File: config.mk
export PLATFORM = ihp-sg13g2
export DESIGN_NAME = btn_debounce_multi
export DESIGN_NICKNAME = d
export VERILOG_FILES = /design/src/rtl/btn_pkg.sv /design/src/rtl/btn_debounce_chan.sv /design/src/rtl/btn_debounce_multi.sv
export SDC_FILE = /design/constraint.sdc
export NUM_CORES = 1
export LEC_CHECK = 0
export ABC_AREA = 1
export BUFFER_PORTS_ARGS = -buffer_cell sg13g2_buf_2
export CORE_AREA = 20 20 140 131
export DETAILED_ROUTE_END_ITERATION = 8
export DIE_AREA = 0 0 160 151
export PLACE_DENSITY_LB_ADDON = 0.2
export REMOVE_ABC_BUFFERS = 1
export SLEW_MARGIN = 15
export SYNTH_ARGS = -nofsm -noshare
export SYNTH_HDL_FRONTEND = slang
export SYNTH_HIERARCHICAL = 1
export SYNTH_SLANG_ARGS = --single-unit
File: constraint.sdc
create_clock -name clk -period 2.1 [get_ports clk]
set_input_delay 0.105 -clock clk [delete_from_list [all_inputs] [get_ports clk]]
set_output_delay 0.105 -clock clk [all_outputs]
set_load 0.02 [all_outputs]
File: src/rtl/btn_pkg.sv
// Shared constants for the button conditioner.
// Defaults are derived from the 25 MHz board clock.
// Channel index names follow the snake game control layout.
package btn_pkg;

  localparam int CLK_HZ = 25_000_000;

  // 10 ms debounce window
  localparam int DEBOUNCE_VAL_DEF = CLK_HZ / 100;
  // 0.5 s before the first repeat, then 10 repeats per second
  localparam int REPEAT_DELAY_DEF = CLK_HZ / 2;
  localparam int REPEAT_RATE_DEF  = CLK_HZ / 10;

  localparam int BTN_UP    = 0;
  localparam int BTN_DOWN  = 1;
  localparam int BTN_LEFT  = 2;
  localparam int BTN_RIGHT = 3;

endpackage

File: src/rtl/btn_debounce_chan.sv
// One button channel:
//   - 2-flop synchroniser
//   - symmetric debounce counter and stable level
//   - registered press/release pulses
//   - optional auto-repeat down-counter
// Ports:
//   clk, reset  : clock, synchronous active-high reset
//   btn_i       : raw active-high button (asynchronous)
//   level_o     : debounced level
//   press_o     : one-cycle pulse on press and on each repeat
//   release_o   : one-cycle pulse on release
module btn_debounce_chan
  import btn_pkg::*;
#(
  parameter int COUNTER_BIT  = 18,
  parameter int DEBOUNCE_VAL = 5,
  parameter int REPEAT_EN    = 0,
  parameter int REPEAT_BIT   = 24,
  parameter int REPEAT_DELAY = REPEAT_DELAY_DEF,
  parameter int REPEAT_RATE  = REPEAT_RATE_DEF
) (
  input  logic clk,
  input  logic reset,
  input  logic btn_i,
  output logic level_o,
  output logic press_o,
  output logic release_o
);

  localparam logic [COUNTER_BIT-1:0] DB_MAX = COUNTER_BIT'(DEBOUNCE_VAL);

  logic                   sync1_q, sync2_q;
  logic                   stable_q, stable_d;
  logic [COUNTER_BIT-1:0] cnt_q, cnt_d;
  logic                   press_q, press_d;
  logic                   release_q, release_d;
  logic                   rise, fall, rpt_due;

  always_ff @(posedge clk) begin
    if (reset) begin
      sync1_q <= 1'b0;
      sync2_q <= 1'b0;
    end else begin
      sync1_q <= btn_i;
      sync2_q <= sync1_q;
    end
  end

  // Counter saturates at DB_MAX; the level flips on the sample after it
  // gets there, so it never wraps.
  always_comb begin
    cnt_d    = '0;
    stable_d = stable_q;
    if (sync2_q != stable_q) begin
      if (cnt_q == DB_MAX) begin
        stable_d = sync2_q;
      end else begin
        cnt_d = cnt_q + 1'b1;
      end
    end
  end

  assign rise      = stable_d & ~stable_q;
  assign fall      = ~stable_d & stable_q;
  // A release in the same cycle as a due repeat suppresses the repeat.
  assign press_d   = rise | (rpt_due & ~fall);
  assign release_d = fall;

  if (REPEAT_EN != 0) begin : g_rpt
    localparam logic [REPEAT_BIT-1:0] DELAY_LD = REPEAT_BIT'(REPEAT_DELAY - 1);
    localparam logic [REPEAT_BIT-1:0] RATE_LD  = REPEAT_BIT'(REPEAT_RATE - 1);

    logic [REPEAT_BIT-1:0] rpt_q, rpt_d;

    // Down-counter: loaded on press, terminal count marks a due repeat
    // and reloads with the repeat period.
    always_comb begin
      rpt_d = rpt_q;
      if (rise) begin
        rpt_d = DELAY_LD;
      end else if (stable_q) begin
        rpt_d = (rpt_q == '0) ? RATE_LD : rpt_q - 1'b1;
      end
    end

    assign rpt_due = stable_q & (rpt_q == '0);

    always_ff @(posedge clk) begin
      if (reset) begin
        rpt_q <= '0;
      end else begin
        rpt_q <= rpt_d;
      end
    end
  end else begin : g_no_rpt
    logic unused_rpt_cfg;
    assign unused_rpt_cfg = ^{REPEAT_BIT, REPEAT_DELAY, REPEAT_RATE};
    assign rpt_due        = 1'b0;
  end

  always_ff @(posedge clk) begin
    if (reset) begin
      stable_q  <= 1'b0;
      cnt_q     <= '0;
      press_q   <= 1'b0;
      release_q <= 1'b0;
    end else begin
      stable_q  <= stable_d;
      cnt_q     <= cnt_d;
      press_q   <= press_d;
      release_q <= release_d;
    end
  end

  assign level_o   = stable_q;
  assign press_o   = press_q;
  assign release_o = release_q;

endmodule

File: src/rtl/btn_debounce_multi.sv
// Multi-channel push-button conditioner.
// Ports:
//   clk, reset   : clock, synchronous active-high reset
//   btn_in       : raw button pins (polarity set by ACTIVE_LOW)
//   btn_out      : debounced levels, 1 = pressed
//   press_out    : one-cycle press / auto-repeat pulses
//   release_out  : one-cycle release pulses
//   any_press    : OR of press_out
module btn_debounce_multi
  import btn_pkg::*;
#(
  parameter int NUM_BTN      = 4,
  parameter int COUNTER_BIT  = 18,
  parameter int DEBOUNCE_VAL = 5,
  parameter int ACTIVE_LOW   = 0,
  parameter int REPEAT_EN    = 0,
  parameter int REPEAT_BIT   = 24,
  parameter int REPEAT_DELAY = REPEAT_DELAY_DEF,
  parameter int REPEAT_RATE  = REPEAT_RATE_DEF
) (
  input  logic               clk,
  input  logic               reset,
  input  logic [NUM_BTN-1:0] btn_in,
  output logic [NUM_BTN-1:0] btn_out,
  output logic [NUM_BTN-1:0] press_out,
  output logic [NUM_BTN-1:0] release_out,
  output logic               any_press
);

  logic [NUM_BTN-1:0] btn_pol;

  assign btn_pol = (ACTIVE_LOW != 0) ? ~btn_in : btn_in;

  for (genvar i = 0; i < NUM_BTN; i++) begin : g_chan
    btn_debounce_chan #(
      .COUNTER_BIT (COUNTER_BIT),
      .DEBOUNCE_VAL(DEBOUNCE_VAL),
      .REPEAT_EN   (REPEAT_EN),
      .REPEAT_BIT  (REPEAT_BIT),
      .REPEAT_DELAY(REPEAT_DELAY),
      .REPEAT_RATE (REPEAT_RATE)
    ) u_chan (
      .clk      (clk),
      .reset    (reset),
      .btn_i    (btn_pol[i]),
      .level_o  (btn_out[i]),
      .press_o  (press_out[i]),
      .release_o(release_out[i])
    );
  end

  // OR of registered pulses, so it lines up with press_out.
  assign any_press = |press_out;

endmodule

---- Word-level counts from Yosys, hierarchy flattened ----
Cells that the tools add are included.
word-level totals
  word-level logic and storage cells ...... 69
  bits in registers ....................... 92
  output and inout bits ................... 13
  input bits .............................. 6
cells by class
  mux-type cells .......................... 8
  equal/unequal tests ..................... 8
  bitwise gates (word level) .............. 20
  add/sub/neg operators ................... 4
  reduce and logical (&&, ||, !) cells .... 5
operators with widths
  cell                     number
  $add A18 B1 Y18 const B  4
  $eq A18 B3 Y1 const B    4
  $not A1 Y1               12
  $reduce_or A3 Y1         4
  $and A1 B1 Y1            8
  $mux W1                  8
  $ne A1 B1 Y1             4
  $reduce_or A4 Y1         1

---- Depth between registers and ports, before layout ----
  depth in word-level cells ............... 5
  mapped depth ............................ 9
  depth with buffers taken out ............ 9

---- Cells and area by module ----
The synthesis kept the hierarchy.
modules (own cells, without submodules)
  module              cells an instance  instances  area each (um2)
  btn_debounce_chan   113                4          1885.2
  btn_debounce_multi  3                  1          32.7

---- Worst setup path before layout ----
No wires, ideal clock.
  path type ............................... reg2reg
  start ................................... register g_chan[0].u_chan.cnt_q[0]
  end ..................................... register g_chan[0].u_chan.cnt_q[17]
  buffers on the path ..................... 0
  path slack .............................. 0.633 ns
  cell stages (with the launch flop) ...... 10
  period minus slack after synthesis ...... 1.467 ns
  arrival ................................. 1.348 ns
  library setup time ...................... 0.119 ns
  required time ........................... 1.981 ns
  path through ............................ dfrbpq_1 > nand3_1 > nor3_2 > nand4_1 > nor3_2 > nand4_1 > nor3_2 > nand3_1 > nand2b_2 > nor2b_2
between the ends
  longest elaborated chain between the ends .. 2
RTL lines
  item                                                     RTL line                  source
  start, declared                                          btn_debounce_chan.sv:34   logic [COUNTER_BIT-1:0] cnt_q, cnt_d;
  start signal, assigned                                   btn_debounce_chan.sv:109  cnt_q <= cnt_d;
  branches (longest 2 deep; another with $add A18 B1 Y18)  -
Several ways; the timed one is not identified.
A chain may end at the register's enable or synchronous reset.

---- Final worst setup path ----
Same ends and word-level chain as after synthesis.

==> metrics.md <==
| Metric | Value |
|---|---|
| Metal3 WL | 4010 um |
| Sequential share of the synthesized area | 59.5% |
| Max Cap Violations | 0 |
| Die ar. | 24200 um^2 |
| Port bufs | 18 |
| Postcts setup bufs | 0 |
| Clock transition at path regs | 0.03 ns |
| Clock insertion delay at the later pin of the skew report | 0.33 ns |
| Clk Tree Root Cell | buf_4 |
| Routed Antenna Nets | 0 |
| Drt via density | 5.03 |
| Syn. warnings | 7 |
| Unique masters post-synth | 22 |
| Proportion of layout cells with a drive suffix above 1 | 9.78% |
| Ports | 19 |
| R2R Setup Slk | 0.36 ns |
| CTS-repair resized insts | 0 |
| Drt pass-1 iters | 4 |
| Worst Path Arrival | 1.95 ns |
| Failing checks | fanout limit |
| Synth area leader | dfrbpq_1 |
| Worst rel slew slack | 91.4% |
| Iteration-0 DRC Markers | 126 |
| Fin crit share | 82.7% |
| H-tree levels | 4 |
| CP Class | reg2reg |
| CP peak stage delay | 0.22 ns |
| Fmax | 576 MHz |
| Critical path, cell by cell | nand3_1, nor3_2, nand4_1, nor3_2, nand4_1, nor3_2, nand3_1, nand2b_2, nor2b_2 |
| Initial antenna violation count | 0 |
| CTS tree | built |
| Worst-Margin Slew | 0.215 ns |
| DRT Wirelength | 9910 um |
| Routed len/inst | 16.7 um |
| Crit path launch type | flop |
| Synthesized cell area | 7570 um^2 |
| Grt ovf | 0 |
| Final Hold Vio Count | 0 |
| Sink Count | 92 |
| Largest net degree at the start of global routing | 17 |
| DR WL Metal4 | 101 um |
| Antenna Cells | 0 |
| Reg-to-Reg Start | g_chan[0].u_chan/cnt_q[0] |
| Final setup fails | 0 |
| CP startpoint | g_chan[0].u_chan/cnt_q[0] |
| Outcome | finished with violations |
| Tap cells | 0 |
| Hold_sp | g_chan[1].u_chan/sync1_q |
| Clock skew | 0.00227 ns |
| Cell mode on critical path | nor3_2 |
| Most frequent cells after synthesis | 92 x dfrbpq_1, 92 x nor2_1, 60 x inv_1 |
| Total global-route track usage | 5.96% |
| Tot Pwr | 3.42 mW |
| RSZ-0062 raised after global routing | false |
| Vias | 2981 |
| Crit path required time | 2.31 ns |
| Setup TNS Final | 0 ns |
| RD Place Congestion | 0.477 |
| Nets | 597 |
| Worst min path class | reg2reg |
| Main synth FF type | dfrbpq_1 |
| Avg Cell Area, Syn | 16.6 um^2 |
| P per Cell Area | 383 nW/um^2 |
| CTS Buf Count | 17 |
| Clk buf depth | 2 |
| VDD IR-drop max | 0.00329 V |
| Die height | 151 um |
| CP Max Fanout | 5 |
| First-pass GRT wire length | 16600 um |
| Final max-slew violation count | 0 |
| HPWL after DPL | 7650 um |
| Synth area leaders | dfrbpq_1 60%, nor2_1 8.8%, nor3_1 6.7%, inv_1 4.3%, nand2_1 3.1% |
| Slowest-stage cell, CP | dfrbpq_1 |
| Hold Buf Count CTS | 6 |
| Core ar. | 12700 um^2 |
| Register bit count reported by yosys | 92 |
| Vias in the first global route | 2959 |
| Initial Utilization | 59.9% |
| Die width | 160 um |
| Max-fanout violation count | 1 |
| Area growth syn-to-layout | 17.8% |
| CP Capture Type | flop |
| Leak Pwr | 271 nW |
| Rows | 28 |
| Post-route DRC violation count | 0 |
| Metal2 WL | 5790 um |
| Cells after synthesis | 455 |
| Minimum clock period after layout | 1.74 ns |
| Synth top area share | 59.5% |
through the flow:
stage	hold WS, ns	area (um^2)	setup WS, ns	instances	util (%)
after global placement	0.250	8410	0.524	566	66.5
after detailed placement	0.248	8410	0.376	566	66.5
after global routing	0.270	8920	0.150	593	70.5
after CTS	0.262	8920	0.363	593	70.5
after floorplan	0.158	8180	0.633	539	-
final	0.260	8920	0.363	593	70.5
cell families after synthesis:
| family | share of synthesized area, % |
|---|---|
| AOI/OAI and AO/OA | 0.958 |
| and+or+nand+nor | 32.9 |
| buffers and inverters | 4.70 |
| xor gates and xnor gates | 1.53 |
| other | 0.383 |
| DFF | 59.5 |
final timing paths:
path,end,cells after the start
hold / removal,g_chan[1].u_chan/sync2_q,1
setup reg to reg,g_chan[0].u_chan/cnt_q[17],9
hold reg to reg,g_chan[1].u_chan/sync2_q,1
setup / recovery,g_chan[0].u_chan/cnt_q[17],9
final cells by class:
type	count	area [um^2]
multi-input combinational	295	2680
clock buffer	17	392
sequential	92	4510
tie	92	668
timing repair buffer	33	327
clock inverter	4	21.8
inverter	60	327
fill	615	3730
routing by layer:
| metal | GRT usage, % | part of all wire [%] | vias up |
|---|---|---|---|
| Metal5 | 0 | 0.050 | - |
| Metal4 | 0 | 1.0 | 2 |
| Metal3 | 8.74 | 40 | 31 |
| Metal2 | 16.2 | 58 | 1225 |
| Metal1 | - | - | 1723 |
placed cells by master, fill, tap and decap left out, types with 16 or more instances in the layout:
cell / netlist / routed
nor2b_1: 16 / 16
nand2_1: 32 / 32
tiehi: 4 / 92
nand4_1: 16 / 16
dfrbpq_1: 92 / 92
nor3_1: 56 / 56
inv_1: 60 / 64
nor2_1: 92 / 92
buf_2: 0 / 18
buf_8: 0 / 16
report_power, final:
group / switching, mW / internal, mW
logic: 0.0343 / 0.0176
clock network: 0.406 / 0.579
registers: 0.00352 / 2.38
total: 0.444 / 2.97
flip-flops by register name, summed over array words and instances (netlist names):
signal	flops
g_chan.u_chan/level_o	4
g_chan.u_chan/sync1_q	4
g_chan.u_chan/sync2_q	4
g_chan.u_chan/press_o	4
g_chan.u_chan/release_o	4
g_chan.u_chan/cnt_q	72
worst max-delay path: cells and delay by family (launching register included):
family,cells,cell delay [ns]
and+or+nand+nor,9,1.40
DFF,1,0.22
Note: power is estimated with default switching activity, not from simulation.
